[src/rtl/imem_line_responder_if.sv]
// Bundles the fetch-side imem request port and the backing-memory burst read port
// so the responder and its surroundings share one connection.
interface imem_line_responder_if;
  logic [31:0] imem_addr;
  logic [3:0]  imem_rmask;
  logic        imem_inval;
  logic [31:0] imem_rdata;
  logic        imem_resp;
  logic [31:0] bmem_addr;
  logic        bmem_read;
  logic        bmem_ready;
  logic        bmem_rvalid;
  logic [63:0] bmem_rdata;

  // Fetch stage plus backing memory: drives requests and burst beats.
  modport master (
    output imem_addr, imem_rmask, imem_inval, bmem_ready, bmem_rvalid, bmem_rdata,
    input  imem_rdata, imem_resp, bmem_addr, bmem_read
  );

  // Responder side.
  modport slave (
    input  imem_addr, imem_rmask, imem_inval, bmem_ready, bmem_rvalid, bmem_rdata,
    output imem_rdata, imem_resp, bmem_addr, bmem_read
  );
endinterface

[src/rtl/imem_line_responder.sv]
// Single-line instruction buffer: hits answer next cycle, misses burst-fill 4x64-bit beats.
// Optional macro IMEM_CRITICAL_WORD_BYPASS_EN answers as soon as the requested beat lands.
module imem_line_responder #(
  parameter int LINE_BEATS = 4
) (
  input logic                  clk,
  input logic                  rst_n,
  imem_line_responder_if.slave bus
);
  localparam int LINE_W = 64 * LINE_BEATS;

  typedef enum logic [1:0] {IDLE, MISS_REQ, MISS_FILL} state_t;

  state_t              state, state_nxt;
  logic                resp_q, resp_nxt;
  logic [31:0]         rdata_q, rdata_nxt;
  logic                read_q, read_nxt;
  logic [31:0]         baddr_q, baddr_nxt;
  logic                line_valid, line_valid_nxt;
  logic                kill_q, kill_nxt;
  logic [1:0]          beat_cnt, beat_cnt_nxt;
  logic [31:2]         req_addr;
  logic [31:5]         line_tag;
  logic [LINE_W-1:0]   line_data, fill_line;
  logic                req_seen, hit, beat_we, last_beat;
  logic                unused_addr_bits;

  function automatic logic [31:0] pick_word(input logic [LINE_W-1:0] line, input logic [2:0] idx);
    return line[32*idx +: 32];
  endfunction

  assign unused_addr_bits = ^bus.imem_addr[1:0];

  assign bus.imem_resp  = resp_q;
  assign bus.imem_rdata = rdata_q;
  assign bus.bmem_read  = read_q;
  assign bus.bmem_addr  = baddr_q;

  assign req_seen  = (state == IDLE) && (bus.imem_rmask != 4'd0);
  assign hit       = line_valid && (line_tag == bus.imem_addr[31:5]) && !bus.imem_inval;
  assign beat_we   = (state == MISS_FILL) && bus.bmem_rvalid;
  assign last_beat = beat_we && (beat_cnt == 2'(LINE_BEATS - 1));

  // Line as it will look after this cycle's beat, so the final word can be answered from it.
  always_comb begin
    fill_line = line_data;
    if (beat_we) fill_line[64*beat_cnt +: 64] = bus.bmem_rdata;
  end

  always_comb begin
    state_nxt      = state;
    resp_nxt       = 1'b0;
    rdata_nxt      = rdata_q;
    read_nxt       = read_q;
    baddr_nxt      = baddr_q;
    line_valid_nxt = line_valid;
    kill_nxt       = kill_q;
    beat_cnt_nxt   = beat_cnt;

    if (state != IDLE && bus.imem_inval) kill_nxt = 1'b1;

    case (state)
      IDLE: begin
        if (req_seen) begin
          if (hit) begin
            resp_nxt  = 1'b1;
            rdata_nxt = pick_word(line_data, bus.imem_addr[4:2]);
          end else begin
            state_nxt      = MISS_REQ;
            read_nxt       = 1'b1;
            baddr_nxt      = {bus.imem_addr[31:5], 5'b0};
            line_valid_nxt = 1'b0;
            kill_nxt       = 1'b0;
          end
        end
      end
      MISS_REQ: begin
        if (bus.bmem_ready) begin
          read_nxt     = 1'b0;
          beat_cnt_nxt = 2'd0;
          state_nxt    = MISS_FILL;
        end
      end
      MISS_FILL: begin
        if (beat_we) begin
          beat_cnt_nxt = beat_cnt + 2'd1;
`ifdef IMEM_CRITICAL_WORD_BYPASS_EN
          if (beat_cnt == req_addr[4:3]) begin
            resp_nxt  = 1'b1;
            rdata_nxt = pick_word(fill_line, req_addr[4:2]);
          end
`else
          if (last_beat) begin
            resp_nxt  = 1'b1;
            rdata_nxt = pick_word(fill_line, req_addr[4:2]);
          end
`endif
          if (last_beat) begin
            state_nxt      = IDLE;
            line_valid_nxt = !(kill_q || bus.imem_inval);
          end
        end
      end
      default: state_nxt = IDLE;
    endcase

    // An invalidate always wins over any valid update in the same cycle.
    if (bus.imem_inval) line_valid_nxt = 1'b0;
  end

  always_ff @(posedge clk or negedge rst_n) begin
    if (!rst_n) begin
      state      <= IDLE;
      resp_q     <= 1'b0;
      rdata_q    <= 32'd0;
      read_q     <= 1'b0;
      baddr_q    <= 32'd0;
      line_valid <= 1'b0;
      kill_q     <= 1'b0;
      beat_cnt   <= 2'd0;
    end else begin
      state      <= state_nxt;
      resp_q     <= resp_nxt;
      rdata_q    <= rdata_nxt;
      read_q     <= read_nxt;
      baddr_q    <= baddr_nxt;
      line_valid <= line_valid_nxt;
      kill_q     <= kill_nxt;
      beat_cnt   <= beat_cnt_nxt;
    end
  end

  always_ff @(posedge clk) begin
    if (req_seen)  req_addr  <= bus.imem_addr[31:2];
    if (beat_we)   line_data <= fill_line;
    if (last_beat) line_tag  <= req_addr[31:5];
  end
endmodule

[src/flat_wrapper.sv]
// flat-port wrapper written by rule: the top's interface ports become plain ports
module imem_line_responder_flat 
#(
  parameter int LINE_BEATS = 4
)
  (clk, rst_n, bus_imem_addr, bus_imem_rmask, bus_imem_inval, bus_bmem_ready, bus_bmem_rvalid, bus_bmem_rdata, bus_imem_rdata, bus_imem_resp, bus_bmem_addr, bus_bmem_read);
  imem_line_responder_if bus_i ();
  input logic clk;
  input logic rst_n;
  input wire logic [$bits(bus_i.imem_addr)-1:0] bus_imem_addr;
  input wire logic [$bits(bus_i.imem_rmask)-1:0] bus_imem_rmask;
  input wire logic [$bits(bus_i.imem_inval)-1:0] bus_imem_inval;
  input wire logic [$bits(bus_i.bmem_ready)-1:0] bus_bmem_ready;
  input wire logic [$bits(bus_i.bmem_rvalid)-1:0] bus_bmem_rvalid;
  input wire logic [$bits(bus_i.bmem_rdata)-1:0] bus_bmem_rdata;
  output wire logic [$bits(bus_i.imem_rdata)-1:0] bus_imem_rdata;
  output wire logic [$bits(bus_i.imem_resp)-1:0] bus_imem_resp;
  output wire logic [$bits(bus_i.bmem_addr)-1:0] bus_bmem_addr;
  output wire logic [$bits(bus_i.bmem_read)-1:0] bus_bmem_read;
  assign bus_i.imem_addr = bus_imem_addr;
  assign bus_i.imem_rmask = bus_imem_rmask;
  assign bus_i.imem_inval = bus_imem_inval;
  assign bus_i.bmem_ready = bus_bmem_ready;
  assign bus_i.bmem_rvalid = bus_bmem_rvalid;
  assign bus_i.bmem_rdata = bus_bmem_rdata;
  assign bus_imem_rdata = bus_i.imem_rdata;
  assign bus_imem_resp = bus_i.imem_resp;
  assign bus_bmem_addr = bus_i.bmem_addr;
  assign bus_bmem_read = bus_i.bmem_read;
  imem_line_responder #(.LINE_BEATS(LINE_BEATS)) u_core (.clk(clk), .rst_n(rst_n), .bus(bus_i));
endmodule
[config.mk]
export PLATFORM = ihp-sg13g2
export DESIGN_NAME = imem_line_responder_flat
export DESIGN_NICKNAME = d
export VERILOG_FILES = /design/src/rtl/imem_line_responder_if.sv /design/src/rtl/imem_line_responder.sv /design/src/flat_wrapper.sv
export SDC_FILE = /design/constraint.sdc
export NUM_CORES = 1
export LEC_CHECK = 0
export BUFFER_PORTS_ARGS = -buffer_cell sg13g2_buf_2
export CAP_MARGIN = 15
export CORE_MARGIN = 20
export CORE_UTILIZATION = 60
export CTS_CLUSTER_SIZE = 4
export DETAILED_ROUTE_END_ITERATION = 10
export MAX_ROUTING_LAYER = Metal4
export PLACE_DENSITY = 0.83
export SLEW_MARGIN = 0
export SYNTH_ARGS = -nofsm -noshare
export SYNTH_HDL_FRONTEND = slang
export SYNTH_SLANG_ARGS = --single-unit
[constraint.sdc]
create_clock -name clk -period 1.68 [get_ports clk]
set_input_delay 0.084 -clock clk [delete_from_list [all_inputs] [get_ports clk]]
set_output_delay 0.084 -clock clk [all_outputs]
set_load 0.005 [all_outputs]
[ihp-sg13g2_excerpts/config.mk]
# Excerpt of ihp-sg13g2/config.mk
# A value set with ?= is a default, which the design's own settings replace.
export DONT_USE_CELLS += \
sg13g2_lgcp_1 \
sg13g2_sighold \
sg13g2_slgcp_1 \
sg13g2_dfrbp_2
export CORE_MARGIN ?= 17.5
export PLACE_DENSITY ?= 0.65
export MIN_ROUTING_LAYER    ?= Metal2
export MAX_ROUTING_LAYER    ?= Metal5
[ihp-sg13g2_excerpts/tech.lef]
# Excerpt of ihp-sg13g2/lef/sg13g2_tech.lef
LAYER Metal2
  TYPE ROUTING ;
  DIRECTION VERTICAL ;
  PITCH 0.48 ;
  WIDTH 0.20 ;
END Metal2
LAYER Metal3
  TYPE ROUTING ;
  DIRECTION HORIZONTAL ;
  PITCH 0.42 ;
  WIDTH 0.20 ;
END Metal3
LAYER Metal4
  TYPE ROUTING ;
  DIRECTION VERTICAL ;
  PITCH 0.48 ;
  WIDTH 0.20 ;
END Metal4
LAYER Metal5
  TYPE ROUTING ;
  DIRECTION HORIZONTAL ;
  PITCH 0.42 ;
  WIDTH 0.20 ;
END Metal5
# Excerpt of ihp-sg13g2/lef/sg13g2_stdcell.lef
SITE CoreSite
  CLASS CORE ;
  SIZE 0.48 BY 3.78 ;
END CoreSite
[ihp-sg13g2_excerpts/setRC.tcl]
# Excerpt of ihp-sg13g2/setRC.tcl
# Resistance in kohm and capacitance in pF, per um of wire. Final timing uses extracted values instead.
set_layer_rc -layer Metal2 -resistance 2.53519E-03 -capacitance 1.69121E-04
set_layer_rc -layer Metal3 -resistance 1.54329E-03 -capacitance 1.82832E-04
set_layer_rc -layer Metal4 -resistance 6.31424E-04 -capacitance 1.66454E-04
set_layer_rc -layer Metal5 -resistance 6.84051E-04 -capacitance 8.57431E-05
set_wire_rc -signal -resistance 2.07259E-03 -capacitance 1.73072E-04
set_wire_rc -clock -resistance 2.48603E-03 -capacitance 1.44812E-04
[ihp-sg13g2_excerpts/cells.lib]
/* Parts of the Liberty data used for synthesis and timing (excerpt, values as in the source).
   Cells: for some kinds of gate, the type with the most total area after synthesis of run 1. It
   also covers part of the worst setup path after layout of run 1. Some of that path's arcs have
   their delay table, with only the index points near the path's slews and loads. Where several
   tables fit an arc's edges, the slowest sets its delay; tables that set no delay on this path are
   left out. The other tables are samples, cut to their first index points. Other cells, attributes
   and tables are omitted. */
/* ihp-sg13g2/lib/sg13g2_stdcell_typ_1p20V_25C.lib */
library (sg13g2_stdcell_typ_1p20V_25C) {
  delay_model : table_lookup;
  capacitive_load_unit (1,pf);
  leakage_power_unit : "1pW";
  time_unit : "1ns";
  voltage_unit : "1V";
  input_threshold_pct_fall : 50;
  input_threshold_pct_rise : 50;
  nom_temperature : 25;
  nom_voltage : 1.2;
  output_threshold_pct_fall : 50;
  output_threshold_pct_rise : 50;
  slew_lower_threshold_pct_fall : 20;
  slew_lower_threshold_pct_rise : 20;
  slew_upper_threshold_pct_fall : 80;
  slew_upper_threshold_pct_rise : 80;
  operating_conditions (sg13g2_stdcell_typ_1p20V_25C) {
    process : 1;
    temperature : 25;
    voltage : 1.2;
  }
  lu_table_template (TIMING_DELAY_7x7ds1) {
    variable_1 : input_net_transition;
    variable_2 : total_output_net_capacitance;
  }
  power_lut_template (passive_POWER_7x1ds1) {
    variable_1 : input_transition_time;
  }
  cell (sg13g2_a21oi_1) {
    area : 9.072;
    pin (Y) {
      direction : "output";
      function : "!((A1*A2)+B1)";
      max_capacitance : 0.3;
      timing () {
        related_pin : "B1";
        timing_sense : negative_unate;
        timing_type : combinational;
        when : "(A1 * !A2)";
        cell_fall (TIMING_DELAY_7x7ds1) {
          index_1 ("0.174, 0.3294");
          index_2 ("0.001, 0.0234");
          values ( \
            "0.0556424, 0.155019", \
            "0.0705636, 0.206756" \
          );
        }
      }
    }
    pin (A1) {
      direction : "input";
      capacitance : 0.00301392;
      rise_capacitance : 0.00298592;
      fall_capacitance : 0.00304192;
    }
    pin (A2) {
      direction : "input";
      capacitance : 0.00304949;
      rise_capacitance : 0.00309582;
      fall_capacitance : 0.00300316;
    }
    pin (B1) {
      direction : "input";
      capacitance : 0.00287829;
      rise_capacitance : 0.0029488;
      fall_capacitance : 0.00280779;
    }
  }
  cell (sg13g2_buf_1) {
    area : 7.2576;
    cell_leakage_power : 110.317;
    pin (X) {
      direction : "output";
      function : "A";
      max_capacitance : 0.3;
    }
    pin (A) {
      direction : "input";
      capacitance : 0.00226339;
      rise_capacitance : 0.00229273;
      fall_capacitance : 0.00223405;
    }
  }
  cell (sg13g2_buf_8) {
    area : 23.5872;
    pin (X) {
      direction : "output";
      function : "A";
      max_capacitance : 2.4;
      timing () {
        related_pin : "A";
        timing_sense : positive_unate;
        timing_type : combinational;
        cell_rise (TIMING_DELAY_7x7ds1) {
          index_1 ("0.0186, 0.0966, 0.174");
          index_2 ("0.001, 0.1872, 0.312");
          values ( \
            "0.0558704, 0.128711, 0.172578", \
            "0.0936785, 0.167695, 0.211413", \
            "0.118276, 0.194256, 0.23788" \
          );
        }
      }
    }
    pin (A) {
      direction : "input";
      capacitance : 0.00856578;
      rise_capacitance : 0.00870885;
      fall_capacitance : 0.00842272;
    }
  }
  cell (sg13g2_dfrbpq_1) {
    area : 48.9888;
    cell_leakage_power : 510.516;
    pin (Q) {
      direction : "output";
      function : "IQ";
      max_capacitance : 0.3;
    }
    pin (CLK) {
      direction : "input";
      capacitance : 0.00276968;
      rise_capacitance : 0.00296935;
      fall_capacitance : 0.00253673;
      internal_power () {
        rise_power (passive_POWER_7x1ds1) {
          index_1 ("0.0186, 0.0966");
          values ( \
            "0.0110468, 0.0106605" \
          );
        }
      }
    }
    pin (D) {
      direction : "input";
      capacitance : 0.00141962;
      rise_capacitance : 0.00140953;
      fall_capacitance : 0.00142972;
    }
    pin (RESET_B) {
      direction : "input";
      capacitance : 0.00508666;
      rise_capacitance : 0.00509659;
      fall_capacitance : 0.00507838;
    }
    ff (IQ,IQN) {
      clear : "RESET_B'";
      clocked_on : "CLK";
      next_state : "D";
    }
  }
  cell (sg13g2_dfrbpq_2) {
    area : 50.8032;
    pin (Q) {
      direction : "output";
      function : "IQ";
      max_capacitance : 0.6;
      timing () {
        related_pin : "CLK";
        timing_sense : non_unate;
        timing_type : rising_edge;
        cell_fall (TIMING_DELAY_7x7ds1) {
          index_1 ("0.0186, 0.0966");
          index_2 ("0.001, 0.0468");
          values ( \
            "0.166796, 0.229169", \
            "0.204373, 0.266674" \
          );
        }
      }
    }
    pin (CLK) {
      direction : "input";
      capacitance : 0.00277906;
      rise_capacitance : 0.00297907;
      fall_capacitance : 0.00254571;
    }
    pin (D) {
      direction : "input";
      capacitance : 0.00142328;
      rise_capacitance : 0.00141333;
      fall_capacitance : 0.00143324;
    }
    pin (RESET_B) {
      direction : "input";
      capacitance : 0.00513072;
      rise_capacitance : 0.00514108;
      fall_capacitance : 0.00512209;
    }
    ff (IQ,IQN) {
      clear : "RESET_B'";
      clocked_on : "CLK";
      next_state : "D";
    }
  }
  cell (sg13g2_mux2_1) {
    area : 18.144;
    cell_leakage_power : 246.339;
    pin (X) {
      direction : "output";
      function : "(!S*A0)+(S*A1)";
      max_capacitance : 0.3;
    }
    pin (A0) {
      direction : "input";
      capacitance : 0.00278055;
      rise_capacitance : 0.00282301;
      fall_capacitance : 0.00273808;
    }
    pin (A1) {
      direction : "input";
      capacitance : 0.00288461;
      rise_capacitance : 0.0029269;
      fall_capacitance : 0.00284232;
    }
    pin (S) {
      direction : "input";
      capacitance : 0.00505031;
      rise_capacitance : 0.00509659;
      fall_capacitance : 0.00500403;
    }
  }
  cell (sg13g2_mux4_1) {
    area : 38.1024;
    pin (X) {
      direction : "output";
      function : "(A0*(!S0*!S1))+(A1*(S0*!S1))+(A2*(!S0*S1))+(A3*(S0*S1))";
      max_capacitance : 0.3;
      timing () {
        related_pin : "A2";
        timing_sense : positive_unate;
        timing_type : combinational;
        cell_fall (TIMING_DELAY_7x7ds1) {
          index_1 ("0.0186, 0.0966");
          index_2 ("0.001, 0.0234, 0.039");
          values ( \
            "0.169884, 0.250933, 0.290518", \
            "0.201829, 0.282889, 0.322916" \
          );
        }
      }
    }
    pin (A0) {
      direction : "input";
      capacitance : 0.0027824;
      rise_capacitance : 0.00282588;
      fall_capacitance : 0.00273892;
    }
    pin (A1) {
      direction : "input";
      capacitance : 0.00275974;
      rise_capacitance : 0.00280055;
      fall_capacitance : 0.00271894;
    }
    pin (A2) {
      direction : "input";
      capacitance : 0.00278105;
      rise_capacitance : 0.0028228;
      fall_capacitance : 0.0027393;
    }
    pin (A3) {
      direction : "input";
      capacitance : 0.00284281;
      rise_capacitance : 0.00288339;
      fall_capacitance : 0.00280222;
    }
    pin (S0) {
      direction : "input";
      capacitance : 0.00824878;
      rise_capacitance : 0.00983066;
      fall_capacitance : 0.0066669;
    }
    pin (S1) {
      direction : "input";
      capacitance : 0.00501805;
      rise_capacitance : 0.0050733;
      fall_capacitance : 0.0049628;
    }
  }
  cell (sg13g2_nand2b_2) {
    area : 14.5152;
    pin (Y) {
      direction : "output";
      function : "!(!A_N*B)";
      max_capacitance : 0.6;
      timing () {
        related_pin : "A_N";
        timing_sense : positive_unate;
        timing_type : combinational;
        cell_fall (TIMING_DELAY_7x7ds1) {
          index_1 ("0.0186, 0.0966");
          index_2 ("0.001, 0.0468");
          values ( \
            "0.0842136, 0.188233", \
            "0.122387, 0.226631" \
          );
        }
      }
    }
    pin (A_N) {
      direction : "input";
      capacitance : 0.00219968;
      rise_capacitance : 0.00223209;
      fall_capacitance : 0.00216728;
    }
    pin (B) {
      direction : "input";
      capacitance : 0.00561566;
      rise_capacitance : 0.00570838;
      fall_capacitance : 0.00552294;
    }
  }
  cell (sg13g2_nor3_2) {
    area : 16.3296;
    pin (Y) {
      direction : "output";
      function : "!(A+B+C)";
      max_capacitance : 0.6;
      timing () {
        related_pin : "B";
        timing_sense : negative_unate;
        timing_type : combinational;
        cell_rise (TIMING_DELAY_7x7ds1) {
          index_1 ("0.0966, 0.174");
          index_2 ("0.001, 0.0468");
          values ( \
            "0.0892436, 0.298488", \
            "0.103805, 0.324675" \
          );
        }
      }
    }
    pin (A) {
      direction : "input";
      capacitance : 0.00575969;
      rise_capacitance : 0.00569391;
      fall_capacitance : 0.00582547;
    }
    pin (B) {
      direction : "input";
      capacitance : 0.0057518;
      rise_capacitance : 0.00575015;
      fall_capacitance : 0.00575344;
    }
    pin (C) {
      direction : "input";
      capacitance : 0.00557185;
      rise_capacitance : 0.00574315;
      fall_capacitance : 0.00540054;
    }
  }
}
The excerpt's cells in the synthesized netlist of run 1 --
Instances and area:
- dfrbpq_1 | number 380, area 18615.7 sq um
- mux2_1 | number 374, area 6785.9 sq um
- mux4_1 | number 109, area 4153.2 sq um
- buf_1 | number 79, area 573.4 sq um
- buf_8 | number 24, area 566.1 sq um
- a21oi_1 | number 31, area 281.2 sq um
- nor3_2 | number 1, area 16.3 sq um
- nand2b_2 | number 1, area 14.5 sq um
- other types (28) | number 465, area 4716.7 sq um
- total | number 1464, area 35723.0 sq um

Cell delays on the worst setup path of the routed design of run 1 --
Loads are pin plus wire capacitance. Wire resistance can move a delay away from a plain table lookup.
Launch: kind flip-flop to flip-flop, launch clock arrival 0.3997 ns
Arcs:
- dfrbpq_2 | pins CLK -> Q, transitions rise -> fall, input wire delay 0.0000 ns, input slew 0.0205 ns, fanout 5, load capacitance 0.0234 pF, cell delay 0.1980 ns
- nand2b_2 | pins A_N -> Y, transitions fall -> fall, input wire delay 0.0004 ns, input slew 0.0484 ns, fanout 5, load capacitance 0.0298 pF, cell delay 0.1638 ns
- nor3_2 | pins B -> Y, transitions fall -> rise, input wire delay 0.0007 ns, input slew 0.1036 ns, fanout 2, load capacitance 0.0089 pF, cell delay 0.1268 ns
- buf_2 | pins A -> X, transitions rise -> rise, input wire delay 0.0001 ns, input slew 0.0988 ns, fanout 3, load capacitance 0.0331 pF, cell delay 0.1439 ns
- buf_8 | pins A -> X, transitions rise -> rise, input wire delay 0.0005 ns, input slew 0.0777 ns, fanout 5, load capacitance 0.0562 pF, cell delay 0.1058 ns
- mux2_1 | pins S -> X, transitions rise -> fall, input wire delay 0.0011 ns, input slew 0.0419 ns, fanout 2, load capacitance 0.0110 pF, cell delay 0.1781 ns
- mux4_1 | pins A2 -> X, transitions fall -> fall, input wire delay 0.0002 ns, input slew 0.0574 ns, fanout 1, load capacitance 0.0139 pF, cell delay 0.2322 ns
- a221oi_1 | pins B1 -> Y, transitions fall -> rise, input wire delay 0.0003 ns, input slew 0.0749 ns, fanout 1, load capacitance 0.0087 pF, cell delay 0.1848 ns
- a21oi_1 | pins B1 -> Y, transitions rise -> fall, input wire delay 0.0001 ns, input slew 0.1749 ns, fanout 1, load capacitance 0.0092 pF, cell delay 0.0921 ns
- mux2_1 | pins A1 -> X, transitions fall -> fall, input wire delay 0.0001 ns, input slew 0.0993 ns, fanout 1, load capacitance 0.0022 pF, cell delay 0.1337 ns
End of the path: arrival 1.9625 ns, data required time 1.9611 ns, setup slack -0.0014 ns

==> metrics.txt, run 1 <==
# TYPE chip_impl_metric gauge
chip_impl_metric{name="placement.cell_area",unit="sq um"} 39700
chip_impl_metric{name="htreeDepth",unit=""} 4
chip_impl_metric{name="overflow",unit=""} 0
chip_impl_info{name="min_path_type",value="in2reg"} 1
chip_impl_info{name="synth_top_area_cell",value="dfrbpq_1"} 1
chip_impl_metric{name="firstDrtPassIters",unit=""} 4
chip_impl_metric{name="switching_power_summed_over_all_nets",unit="uW"} 8670
chip_impl_metric{name="via_per_inst",unit=""} 6.53
chip_impl_metric{name="num_vias",unit=""} 14500
chip_impl_metric{name="nNetsFinal",unit=""} 2324
chip_impl_metric{name="die_area",unit="sq um"} 80700
chip_impl_metric{name="grt_start_max_net_pins",unit=""} 17
chip_impl_metric{name="die_x",unit="microns"} 284
chip_impl_metric{name="stdcell_count",unit=""} 2218
chip_impl_metric{name="synth_seq_area_share",unit=""} 0.521
chip_impl_metric{name="final.hold.worst_slack",unit="ps"} 132
chip_impl_metric{name="wl_per_cell",unit="microns"} 35.2
chip_impl_metric{name="synth.mux.area_fraction",unit=""} 0.307
chip_impl_metric{name="core_region_area",unit="sq um"} 58100
chip_impl_metric{name="sw_frac_of_total",unit=""} 0.221
chip_impl_metric{name="cts.sinks",unit=""} 380
chip_impl_metric{name="final.min_clock_period",unit="ps"} 1680
chip_impl_metric{name="pins_over_their_fanout_limit",unit=""} 1
chip_impl_metric{name="start_util",unit=""} 0.615
chip_impl_metric{name="largest_incremental_delay_on_the_critical_path",unit="ps"} 230
chip_impl_info{name="startpoint_type",value="flop"} 1
chip_impl_metric{name="die_height",unit="microns"} 284
chip_impl_metric{name="io_buffers",unit=""} 163
chip_impl_metric{name="ys_seq_elements",unit=""} 380
chip_impl_metric{name="drtAntennaViolNets",unit=""} 0
chip_impl_metric{name="cts_inserted_buffers",unit=""} 112
chip_impl_metric{name="pre_cts_worst_setup_slack",unit="ps"} -99.8
chip_impl_metric{name="fin_crit_sh",unit=""} 1.00
chip_impl_metric{name="final-max-slew-violation-count",unit=""} 0
chip_impl_info{name="critical_path.reg2reg.startpoint",value="u_core.state[0]"} 1
chip_impl_info{name="timing.critical_path.cells",value="nand2b_2, nor3_2, buf_2, buf_8, mux2_1, mux4_1, a221oi_1, a21oi_1, mux2_1"} 1
chip_impl_metric{name="grt_pass1_wl",unit="microns"} 118000
chip_impl_metric{name="syn-cell-area",unit="sq um"} 35700
chip_impl_metric{name="final.setup.worst_slack",unit="ps"} -1.41
chip_impl_info{name="outcome",value="finished, violations left"} 1
chip_impl_metric{name="finalHoldViolCount",unit=""} 0
chip_impl_metric{name="timing.final.setup_violations",unit=""} 1
chip_impl_info{name="min_delay_worst_endpoint",value="u_core.req_addr[4]"} 1
chip_impl_metric{name="timing.fmax",unit="MHz"} 595
chip_impl_metric{name="worst_r2r_path_depth",unit=""} 9
chip_impl_metric{name="routabilityCongestion",unit=""} 0.655
chip_impl_metric{name="detailedRoute.firstIterationViolations",unit=""} 776
chip_impl_metric{name="total_leakage_power",unit="uW"} 1.20
chip_impl_metric{name="intPower",unit="uW"} 30500
chip_impl_info{name="failing_checks",value="max-fanout violations, negative setup slack"} 1
chip_impl_metric{name="worst_hold_stages",unit=""} 4
chip_impl_info{name="layout_commonest_cell",value="dfrbpq_1"} 1
chip_impl_metric{name="post-place-cells",unit=""} 1988
chip_impl_metric{name="synth_cells",unit=""} 1464
chip_impl_info{name="worstReg2RegEnd",value="u_core.bus.imem_rdata[31]"} 1
chip_impl_metric{name="post-dp-hpwl",unit="microns"} 53500
chip_impl_metric{name="wirelength",unit="microns"} 78200
chip_impl_metric{name="num_io_pins",unit=""} 171
chip_impl_metric{name="timing.max_cap.violations",unit=""} 0
chip_impl_metric{name="worst-endpoint-arrival",unit="ps"} 1960
chip_impl_info{name="synth_comb_area_leader",value="multiplexers"} 1
chip_impl_metric{name="finalClockSkew",unit="ps"} 10.4
chip_impl_info{name="ys.flop_type",value="dfrbpq_1"} 1
chip_impl_metric{name="path_buf_inv",unit=""} 2
chip_impl_metric{name="regToRegSetupSlack",unit="ps"} -1
chip_impl_metric{name="worst_slew_margin_rel",unit=""} 0.868
chip_impl_info{name="timing.critical_path.max_delay_family",value="multiplexers"} 1
chip_impl_metric{name="clock_slew_seen_by_the_registers_of_the_worst_setup_and_hold_paths",unit="ps"} 20
chip_impl_metric{name="globalRouteTotalUtil",unit=""} 0.172
chip_impl_info{name="synth_area_leaders",value="dfrbpq_1 (52%), mux2_1 (19%), mux4_1 (12%), buf_1 (1.6%), buf_8 (1.6%)"} 1
chip_impl_metric{name="power.clock.fraction",unit=""} 0.341
chip_impl_metric{name="antennaDiodeCount",unit=""} 0
chip_impl_metric{name="critical_path_required",unit="ps"} 1960
chip_impl_metric{name="power_density",unit="nW/um^2"} 837
chip_impl_metric{name="yosys.area_share.simple",unit=""} 0.0563
chip_impl_metric{name="worst_skew_pair.late_latency",unit="ps"} 400
chip_impl_metric{name="post_synthesis_xor_xnor_area_fraction",unit=""} 0.0114
chip_impl_metric{name="synth_warnings",unit=""} 1
chip_impl_metric{name="area_growth",unit="%"} 30.9
chip_impl_metric{name="final_layout_size_suffix_gt1_frac",unit=""} 0.176
chip_impl_info{name="cell_mode_on_critical_path",value="mux2_1"} 1
chip_impl_info{name="grt_setup_unrepaired",value="true"} 1
chip_impl_metric{name="timing.critical_path.fanout_max",unit=""} 5
chip_impl_info{name="most-common-layout-cells",value="dfrbpq_1 (377), mux2_1 (374), tiehi (313)"} 1
chip_impl_metric{name="total_non_filler_cell_area_in_the_finished_layout",unit="sq um"} 46800
chip_impl_info{name="timing.critical_path.slowest_stage_cell",value="mux4_1"} 1
chip_impl_info{name="critical_path.endpoint_type",value="flop"} 1
chip_impl_info{name="cts_root_buf",value="buf_8"} 1
chip_impl_metric{name="grt_antenna_before_repair",unit=""} 0
chip_impl_metric{name="drc",unit=""} 0
chip_impl_metric{name="first_global_vias",unit=""} 15300
chip_impl_metric{name="syn_avg_cell_area",unit="sq um"} 24.4
chip_impl_metric{name="floorplan.rows",unit=""} 63
chip_impl_info{name="cts_tree",value="done"} 1
chip_impl_metric{name="vdd_ir_drop_max",unit="V"} 0.0134
chip_impl_metric{name="power.sequential.fraction",unit=""} 0.438
chip_impl_metric{name="max-clock-path-buffers",unit=""} 3
chip_impl_metric{name="n_tap_cell",unit=""} 0
chip_impl_metric{name="worstMarginPinSlew",unit="ps"} 332
chip_impl_info{name="worst_hold_startpoint",value="bus_imem_addr[4]"} 1
chip_impl_metric{name="comb_power_frac",unit=""} 0.221
chip_impl_info{name="critPathKind",value="reg2reg"} 1
chip_impl_metric{name="synth-compound-area-share",unit=""} 0.0459
chip_impl_metric{name="synth_cell_types",unit=""} 36
chip_impl_metric{name="synth.top_cell.area_share",unit=""} 0.521
state kept, by name, indices dropped and copies added, names as in the netlist:
register / cells
u_core.bus.imem_rdata: 32
u_core.beat_cnt: 2
u_core.line_valid: 1
u_core.line_data: 256
u_core.state: 2
u_core.bus.imem_resp: 1
u_core.req_addr: 30
u_core.bus.bmem_read: 1
u_core.line_tag: 27
u_core.bus.bmem_addr: 27
u_core.kill_q: 1
per-layer routing:
| layer | global-route usage | wire length (microns) | vias up |
|---|---|---|---|
| Metal2 | 0.324 | 43300 | 7050 |
| Metal3 | 0.185 | 32100 | 425 |
| Metal5 | - | 0 | - |
| Metal1 | - | - | 7010 |
| Metal4 | 0.00326 | 2740 | 0 |
worst max path at each step:
stage	slack, ps	endpoint	cells past startpoint	from
after floorplan	210	u_core.bus.imem_rdata[31]	11	u_core.state[0]
after global placement	-40	u_core.bus.imem_rdata[27]	7	u_core.state[1]
after detailed placement	-100	u_core.bus.imem_rdata[27]	7	u_core.state[1]
after CTS	1	u_core.bus.imem_rdata[17]	9	u_core.beat_cnt[0]
after global routing	-60	u_core.bus.imem_rdata[21]	10	u_core.state[0]
final	-1	u_core.bus.imem_rdata[31]	9	u_core.state[0]
stage by stage:
step | total power, uW | utilization | TNS, ps
6_report | 39100 | 0.805 | -1.41
3_3_place_gp | 24800 | 0.683 | -138
2_1_floorplan | 22900 | - | 0
4_1_cts | 38800 | 0.800 | 0
3_5_place_dp | 25100 | 0.683 | -308
5_1_grt | 40200 | 0.805 | -448
synth_stat cells, types with 2 or more instances:
| library cell | number |
|---|---|
| a21o_1 | 11 |
| a21oi_1 | 31 |
| a221oi_1 | 36 |
| a22oi_1 | 19 |
| and2_1 | 8 |
| buf_1 | 79 |
| buf_16 | 4 |
| buf_2 | 40 |
| buf_4 | 18 |
| buf_8 | 24 |
| dfrbpq_1 | 380 |
| inv_1 | 22 |
| mux2_1 | 374 |
| mux4_1 | 109 |
| nand2_1 | 62 |
| nand2b_1 | 33 |
| nand3_1 | 24 |
| nand3b_1 | 2 |
| nand4_1 | 22 |
| nor2_1 | 36 |
| nor2b_1 | 7 |
| nor3_1 | 15 |
| nor4_1 | 7 |
| o21ai_1 | 54 |
| or2_1 | 10 |
| xnor2_1 | 27 |
worst reg2reg max path: stages, from the launching register on:
cell      delay (ps)
dfrbpq_2         200
nand2b_2         160
nor3_2           130
buf_2            140
buf_8            110
mux2_1           180
mux4_1           230
a221oi_1         190
a21oi_1           90
mux2_1           130
area by class of cell:
type / instances / area (sq um)
fillers: 1755 / 11300
multi-input cells: 894 / 15100
tie cells: 318 / 2310
flip-flops and latches: 380 / 18600
inverters: 23 / 131
clock buffers: 113 / 5100
repair buffers: 490 / 5530
timing repair:
item	in CTS	in global routing
resized for setup	7	38
pin swaps	3	28
hold endpoints to repair	320	0
hold buffers	96	0
setup buffers	8	14
setup endpoints to repair	23	44
cell families after synthesis:
| group | count (synthesis) |
|---|---|
| other cells | 2 |
| buf+inv | 188 |
| flops | 380 |
| mux | 484 |
| compound gates | 151 |
| xor+xnor | 28 |
| simple gates | 231 |
power groups by stage:
stage               clock network [uW]  registers [uW]  logic, uW
finish                           13400           17100       8660
CTS                              13300           17100       8370
detailed placement                   0           17100       8030
floorplan                            0           16700       6220
global route                     13700           17300       9210
global placement                     0           17000       7840
(Power assumes the default switching activity.)
==> run 2: changes to the inputs <==
--- a/config.mk
+++ b/config.mk
@@ -11,7 +11,6 @@
 export CORE_UTILIZATION = 60
 export CTS_CLUSTER_SIZE = 4
 export DETAILED_ROUTE_END_ITERATION = 10
-export MAX_ROUTING_LAYER = Metal4
 export PLACE_DENSITY = 0.83
 export SLEW_MARGIN = 0
 export SYNTH_ARGS = -nofsm -noshare
==> run 2 against run 1 <==
Against the previous run:
- the flow still finishes with violations (max-fanout violations, negative setup slack)
- critical path depth up 1
- combinational power about the same
- final area about the same
- utilization down 0.075 points
- die area unchanged
- fmax down 0.74%
- sequential share of layout area about the same
- count of clock-buffer cells in the layout unchanged
- sequential cell count unchanged
- sequential power about the same
- hold slack worse by 3.6 ps
- critical endpoint is now u_core.bus.imem_rdata[26]
- largest cell class unchanged
- largest power group unchanged
==> metrics.txt, run 2 (synthesized netlist as in run 1, its figures left out) <==
# TYPE chip_impl_metric gauge
chip_impl_metric{name="die_x",unit="microns"} 284
chip_impl_metric{name="antennaDiodeCount",unit=""} 0
chip_impl_info{name="layout_commonest_cell",value="dfrbpq_1"} 1
chip_impl_info{name="top_signal_layer_used",value="Metal5"} 1
chip_impl_metric{name="stdcell_count",unit=""} 2218
chip_impl_metric{name="post-dp-hpwl",unit="microns"} 53500
chip_impl_metric{name="fin_crit_sh",unit=""} 1.01
chip_impl_metric{name="detailroute.wirelength.metal3",unit="microns"} 32200
chip_impl_metric{name="worst_skew_pair.late_latency",unit="ps"} 410
chip_impl_metric{name="clock_slew_seen_by_the_registers_of_the_worst_setup_and_hold_paths",unit="ps"} 20
chip_impl_metric{name="grt_start_max_net_pins",unit=""} 17
chip_impl_info{name="grt_setup_unrepaired",value="true"} 1
chip_impl_info{name="critical_path.reg2reg.startpoint",value="u_core.state[0]"} 1
chip_impl_info{name="worstReg2RegEnd",value="u_core.bus.imem_rdata[26]"} 1
chip_impl_info{name="most-common-layout-cells",value="dfrbpq_1 (377), mux2_1 (374), tiehi (313)"} 1
chip_impl_metric{name="timing.final.setup_violations",unit=""} 2
chip_impl_metric{name="cts.sinks",unit=""} 380
chip_impl_metric{name="grt_pass1_wl",unit="microns"} 117000
chip_impl_metric{name="die_height",unit="microns"} 284
chip_impl_metric{name="start_util",unit=""} 0.615
chip_impl_metric{name="final-max-slew-violation-count",unit=""} 0
chip_impl_info{name="critical_path.endpoint_type",value="flop"} 1
chip_impl_metric{name="num_vias",unit=""} 14500
chip_impl_metric{name="vdd_ir_drop_max",unit="V"} 0.0134
chip_impl_metric{name="timing.max_cap.violations",unit=""} 0
chip_impl_metric{name="regToRegSetupSlack",unit="ps"} -10
chip_impl_metric{name="timing.fmax",unit="MHz"} 590
chip_impl_metric{name="cts_inserted_buffers",unit=""} 112
chip_impl_metric{name="final.setup.worst_slack",unit="ps"} -13.9
chip_impl_info{name="cts_root_buf",value="buf_8"} 1
chip_impl_info{name="critPathKind",value="reg2reg"} 1
chip_impl_metric{name="n_tap_cell",unit=""} 0
chip_impl_metric{name="drtAntennaViolNets",unit=""} 0
chip_impl_metric{name="worst-endpoint-arrival",unit="ps"} 1970
chip_impl_metric{name="finish.utilization",unit=""} 0.805
chip_impl_metric{name="worst_r2r_path_depth",unit=""} 10
chip_impl_metric{name="htreeDepth",unit=""} 4
chip_impl_metric{name="dr_wl_metal4",unit="microns"} 2840
chip_impl_metric{name="routabilityCongestion",unit=""} 0.527
chip_impl_metric{name="pins_over_their_fanout_limit",unit=""} 1
chip_impl_metric{name="drc",unit=""} 0
chip_impl_info{name="worst_setup_path_endpoint",value="u_core.bus.imem_rdata[26]"} 1
chip_impl_metric{name="wl_per_cell",unit="microns"} 35.4
chip_impl_metric{name="fin_tns_setup",unit="ps"} -20.5
chip_impl_metric{name="overflow",unit=""} 0
chip_impl_info{name="setup.worst_path.start",value="u_core.state[0]"} 1
chip_impl_info{name="cts_tree",value="done"} 1
chip_impl_info{name="outcome",value="finished, violations left"} 1
chip_impl_metric{name="floorplan.rows",unit=""} 63
chip_impl_metric{name="first_global_vias",unit=""} 15200
chip_impl_metric{name="io_buffers",unit=""} 163
chip_impl_metric{name="wirelength",unit="microns"} 78400
chip_impl_info{name="min_path_type",value="in2reg"} 1
chip_impl_metric{name="finalHoldViolCount",unit=""} 0
chip_impl_metric{name="critical_path_required",unit="ps"} 1950
chip_impl_metric{name="post-place-cells",unit=""} 1988
chip_impl_info{name="largest-register",value="u_core.line_data"} 1
chip_impl_info{name="startpoint_type",value="flop"} 1
chip_impl_metric{name="num_io_pins",unit=""} 171
chip_impl_info{name="failing_checks",value="max-fanout violations, negative setup slack"} 1
chip_impl_metric{name="nNetsFinal",unit=""} 2324
chip_impl_metric{name="timing.critical_path.fanout_max",unit=""} 8
chip_impl_metric{name="core_region_area",unit="sq um"} 58100
chip_impl_metric{name="max-clock-path-buffers",unit=""} 3
chip_impl_metric{name="total_leakage_power",unit="uW"} 1.20
chip_impl_metric{name="final_layout_size_suffix_gt1_frac",unit=""} 0.176
chip_impl_metric{name="power_density",unit="nW/um^2"} 838
chip_impl_metric{name="firstDrtPassIters",unit=""} 4
chip_impl_metric{name="globalRouteTotalUtil",unit=""} 0.124
chip_impl_metric{name="wl_metal2",unit="microns"} 43300
chip_impl_metric{name="grt_antenna_before_repair",unit=""} 0
chip_impl_metric{name="detailedRoute.firstIterationViolations",unit=""} 825
chip_impl_metric{name="die_area",unit="sq um"} 80700
chip_impl_metric{name="largest_register_ffs",unit=""} 256
chip_impl_metric{name="area_growth",unit="%"} 30.8
chip_impl_metric{name="placement.cell_area",unit="sq um"} 39700
chip_impl_metric{name="pre_cts_worst_setup_slack",unit="ps"} -99.8
chip_impl_metric{name="total_non_filler_cell_area_in_the_finished_layout",unit="sq um"} 46700
chip_impl_metric{name="worst_slew_margin_rel",unit=""} 0.863
chip_impl_metric{name="via_per_inst",unit=""} 6.55
chip_impl_metric{name="fill_cells",unit=""} 1757
chip_impl_metric{name="final.min_clock_period",unit="ps"} 1690
chip_impl_metric{name="finalClockSkew",unit="ps"} 12.5
chip_impl_metric{name="worstMarginPinSlew",unit="ps"} 344
run 2: cell types whose count changed in the layout (fill, tap and decap cells not counted):
cell	before	now
buf_1	136	135
buf_2	205	207
buf_8	29	28
buf_4	22	23
buf_16	115	114
run 2: metrics by stage:
step	hold WS [ps]	total power [uW]
after floorplan	165	22900
after global placement	249	24800
after detailed placement	249	25100
after CTS	88.7	38800
after global routing	122	40200
final	128	39200
run 2: repair_timing:
item | in CTS | in global routing
gates resized for setup | 7 | 36
endpoints found under the hold margin | 320 | 0
hold buffers | 96 | 0
pin swaps | 3 | 26
setup endpoints to repair | 23 | 44
setup buffers | 8 | 14
run 2: per-layer routing:
| metal | global-route usage | up-vias |
|---|---|---|
| Metal5 | 0 | - |
| Metal4 | 0.00368 | 6 |
| Metal1 | - | 7013 |
| Metal2 | 0.324 | 7070 |
| Metal3 | 0.185 | 447 |
run 2: worst max-delay path, stage by stage (launching register included):
cell      delay (ps)
dfrbpq_2         200
nand2b_2         170
nor3_2           130
buf_2            110
buf_8             90
buf_1            100
mux2_1           180
mux4_1           190
mux2_1           120
o21ai_1          180
o21ai_1           90
run 2: layout make-up:
type                    instances  area [sq um]  share of cell area
multi-input cells             894         15100               0.323
clock buffers                 113          5100               0.109
flip-flops and latches        380         18600               0.399
tie cells                     318          2310              0.0494
repair buffers                490          5490               0.117
inverters                      23           131             0.00280
run 2: worst min-delay path by stage:
stage / endpoint / slack, ps / cells after the start / start
finish: u_core.req_addr[4] / 130 / 4 / bus_imem_addr[4]
global route: u_core.req_addr[4] / 120 / 4 / bus_imem_addr[4]
CTS: u_core.req_addr[4] / 90 / 4 / bus_imem_addr[4]
detailed placement: u_core.state[0] / 250 / 2 / bus_bmem_ready
global placement: u_core.state[0] / 250 / 2 / bus_bmem_ready
floorplan: u_core.state[0] / 160 / 1 / bus_bmem_ready
run 2: where the power goes:
| part | switching (uW) | internal [uW] |
|---|---|---|
| registers | 1130 | 16000 |
| logic | 3870 | 4770 |
| clock network | 3690 | 9670 |
==> run 3: changes to the inputs <==
--- a/config.mk
+++ b/config.mk
@@ -8,10 +8,11 @@
 export BUFFER_PORTS_ARGS = -buffer_cell sg13g2_buf_2
 export CAP_MARGIN = 15
 export CORE_MARGIN = 20
-export CORE_UTILIZATION = 60
+export CORE_UTILIZATION = 61
+export CTS_BUF_LIST = sg13g2_buf_4
 export CTS_CLUSTER_SIZE = 4
 export DETAILED_ROUTE_END_ITERATION = 10
-export PLACE_DENSITY = 0.83
+export PLACE_DENSITY = 0.84
 export SLEW_MARGIN = 0
 export SYNTH_ARGS = -nofsm -noshare
 export SYNTH_HDL_FRONTEND = slang
==> constraint.sdc (replaced) <==
create_clock -name clk -period 1.8 [get_ports clk]
set_input_delay 0.09 -clock clk [delete_from_list [all_inputs] [get_ports clk]]
set_output_delay 0.09 -clock clk [all_outputs]
set_load 0.005 [all_outputs]
==> run 3 against run 2 <==
Against the previous run:
- sequential share of layout area increased by 3.6 points
- critical endpoint is now u_core.bus.imem_rdata[27]
- final area is 8.2% lower
- the run ends with max-fanout violations unresolved
- sequential power down 7%
- combinational power is 8.9% lower
- hold slack lost 35 ps
==> metrics.txt, run 3 (synthesized netlist as in run 1, its figures left out) <==
# TYPE chip_impl_metric gauge
chip_impl_metric{name="area_growth",unit="%"} 20.0
chip_impl_metric{name="post-dp-hpwl",unit="microns"} 53200
chip_impl_info{name="grt_setup_unrepaired",value="true"} 1
chip_impl_metric{name="wl_metal2",unit="microns"} 37900
chip_impl_metric{name="via_per_inst",unit=""} 6.36
chip_impl_info{name="startpoint_type",value="flop"} 1
chip_impl_metric{name="largest_register_ffs",unit=""} 256
chip_impl_metric{name="finalClockSkew",unit="ps"} 30.6
chip_impl_metric{name="globalRouteTotalUtil",unit=""} 0.117
chip_impl_metric{name="routabilityCongestion",unit=""} 0.566
chip_impl_metric{name="detailedRoute.firstIterationViolations",unit=""} 860
chip_impl_metric{name="finalHoldViolCount",unit=""} 0
chip_impl_metric{name="die_area",unit="sq um"} 79500
chip_impl_info{name="timing.critical_path.slowest_stage_cell",value="dfrbpq_1"} 1
chip_impl_info{name="failing_checks",value="max-fanout violations"} 1
chip_impl_metric{name="timing.max_cap.violations",unit=""} 0
chip_impl_metric{name="largest_incremental_delay_on_the_critical_path",unit="ps"} 210
chip_impl_metric{name="worst_slew_margin_rel",unit=""} 0.825
chip_impl_metric{name="drtAntennaViolNets",unit=""} 0
chip_impl_metric{name="worst_r2r_path_depth",unit=""} 10
chip_impl_metric{name="pins_over_their_fanout_limit",unit=""} 1
chip_impl_metric{name="fill_cells",unit=""} 2178
chip_impl_metric{name="worst-endpoint-arrival",unit="ps"} 2010
chip_impl_metric{name="drc",unit=""} 0
chip_impl_metric{name="firstDrtPassIters",unit=""} 5
chip_impl_metric{name="clock_slew_seen_by_the_registers_of_the_worst_setup_and_hold_paths",unit="ps"} 40
chip_impl_info{name="worstReg2RegEnd",value="u_core.bus.imem_rdata[27]"} 1
chip_impl_metric{name="critical_path_required",unit="ps"} 2110
chip_impl_info{name="timing.critical_path.cells",value="nand2b_1, buf_1, nor3_2, buf_2, buf_1, mux2_1, a22oi_1, nand2_1, a221oi_1, o21ai_1"} 1
chip_impl_info{name="worst_hold_startpoint",value="bus_imem_addr[4]"} 1
chip_impl_info{name="largest-register",value="u_core.line_data"} 1
chip_impl_info{name="cts_root_buf",value="buf_4"} 1
chip_impl_metric{name="power_density",unit="nW/um^2"} 659
chip_impl_metric{name="grt_pass1_wl",unit="microns"} 110000
chip_impl_info{name="cts_tree",value="done"} 1
chip_impl_metric{name="final-seq-area",unit="sq um"} 18600
chip_impl_metric{name="final.min_clock_period",unit="ps"} 1700
chip_impl_metric{name="timing.final.setup_violations",unit=""} 0
chip_impl_info{name="critical_path.endpoint_type",value="flop"} 1
chip_impl_metric{name="max-clock-path-buffers",unit=""} 3
chip_impl_metric{name="final.hold.worst_slack",unit="ps"} 93.3
chip_impl_metric{name="timing.critical_path.fanout_max",unit=""} 5
chip_impl_metric{name="total_non_filler_cell_area_in_the_finished_layout",unit="sq um"} 42900
chip_impl_metric{name="die_x",unit="microns"} 282
chip_impl_info{name="min_delay_worst_endpoint",value="u_core.req_addr[4]"} 1
chip_impl_metric{name="grt_antenna_before_repair",unit=""} 0
chip_impl_metric{name="cts.sinks",unit=""} 380
chip_impl_info{name="outcome",value="finished, violations left"} 1
chip_impl_metric{name="vdd_ir_drop_max",unit="V"} 0.0110
chip_impl_metric{name="num_io_pins",unit=""} 171
chip_impl_metric{name="worst_hold_stages",unit=""} 4
chip_impl_metric{name="antennaDiodeCount",unit=""} 0
chip_impl_metric{name="start_util",unit=""} 0.621
chip_impl_metric{name="detailroute.wirelength.metal3",unit="microns"} 31600
chip_impl_metric{name="core_region_area",unit="sq um"} 57500
chip_impl_info{name="critPathKind",value="reg2reg"} 1
chip_impl_metric{name="placement.cell_area",unit="sq um"} 39500
chip_impl_metric{name="first_global_vias",unit=""} 15000
chip_impl_metric{name="timing.fmax",unit="MHz"} 587
chip_impl_metric{name="multi_input_comb_area",unit="sq um"} 15000
chip_impl_info{name="layout_commonest_cell",value="dfrbpq_1"} 1
chip_impl_metric{name="die_height",unit="microns"} 282
chip_impl_metric{name="htreeDepth",unit=""} 4
chip_impl_metric{name="final_layout_size_suffix_gt1_frac",unit=""} 0.168
chip_impl_metric{name="wl_per_cell",unit="microns"} 32.9
chip_impl_metric{name="worstMarginPinSlew",unit="ps"} 440
chip_impl_metric{name="nNetsFinal",unit=""} 2296
chip_impl_metric{name="worst_skew_pair.late_latency",unit="ps"} 450
chip_impl_metric{name="final-max-slew-violation-count",unit=""} 0
chip_impl_info{name="cell_mode_on_critical_path",value="buf_1"} 1
chip_impl_metric{name="cts_inserted_buffers",unit=""} 112
chip_impl_metric{name="grt_start_max_net_pins",unit=""} 17
chip_impl_metric{name="wirelength",unit="microns"} 72100
chip_impl_metric{name="total_leakage_power",unit="uW"} 1.25
chip_impl_info{name="critical_path.reg2reg.startpoint",value="u_core.beat_cnt[0]"} 1
chip_impl_metric{name="n_tap_cell",unit=""} 0
chip_impl_metric{name="floorplan.rows",unit=""} 63
chip_impl_metric{name="fin_crit_sh",unit=""} 0.947
chip_impl_metric{name="regToRegSetupSlack",unit="ps"} 100
chip_impl_info{name="most-common-layout-cells",value="dfrbpq_1 (379), mux2_1 (374), tiehi (313)"} 1
chip_impl_metric{name="io_buffers",unit=""} 163
chip_impl_info{name="min_path_type",value="in2reg"} 1
chip_impl_metric{name="dr_wl_metal4",unit="microns"} 2570
chip_impl_metric{name="num_vias",unit=""} 13900
chip_impl_metric{name="overflow",unit=""} 0
==> run 3: cell count changes in the layout (fill, tap and decap cells not counted), sizes merged <==
cell	delta
buf	-27
dlygate4sd3	-1
==> run 3: routing by layer <==
metal,up-vias,track usage,share of wire
Metal1,6926,-,-
Metal4,3,0.00513,0.036
Metal3,370,0.185,0.44
Metal2,6639,0.288,0.53
Metal5,-,0,0.00015
==> run 3: layout make-up <==
class	count	area share
Sequential cell	380	0.434
Tie cell	318	0.0538
Timing Repair Buffer	462	0.120
Clock buffer	113	0.0383
Inverter	23	0.00305
Multi-Input combinational cell	894	0.351
==> run 3: worst max-delay path by stage <==
stage / from / end / slack, ps / cells past startpoint
final: u_core.beat_cnt[0] / u_core.bus.imem_rdata[27] / 100 / 10
after global placement: u_core.state[0] / u_core.bus.imem_rdata[0] / 90 / 8
after global routing: u_core.beat_cnt[0] / u_core.bus.imem_rdata[6] / -50 / 10
after CTS: u_core.beat_cnt[1] / u_core.bus.imem_rdata[17] / 2 / 9
after floorplan: u_core.state[0] / u_core.bus.imem_rdata[31] / 330 / 11
after detailed placement: u_core.beat_cnt[0] / u_core.bus.imem_rdata[1] / 20 / 8
==> run 3: worst max-delay path, delay by kind of cell, from the launching register on <==
| family | cells | cell delay (ps) |
|---|---|---|
| AND/OR/NAND/NOR | 3 | 340 |
| flip-flops | 1 | 210 |
| buffers and inverters | 3 | 460 |
| AO/OA/AOI/OAI | 3 | 370 |
| multiplexers | 1 | 210 |
==> run 3: power breakdown <==
part | total (uW) | switching (uW) | internal, uW
clock | 4460 | 2170 | 2280
combinational | 7880 | 3440 | 4440
sequential | 15900 | 1010 | 14900
==> run 3: timing repair <==
item                                    4_1_cts  5_1_grt
setup buffers                                 0        3
endpoints found under the setup margin        0       27
hold buffers                                 95        0
resized for setup                             0       25
hold endpoints to repair                    321        0
==> run 3: per-stage QoR <==
stage	setup WS (ps)	util	setup TNS (ps)	power, uW	instances
2_1_floorplan	335	-	0	21400	1780
3_3_place_gp	87.7	0.687	0	23200	1979
3_5_place_dp	23.9	0.687	0	23500	1979
4_1_cts	2.39	0.743	0	28000	2187
5_1_grt	-46.7	0.746	-95.6	29300	2190
6_report	95.6	0.746	0	28200	2190
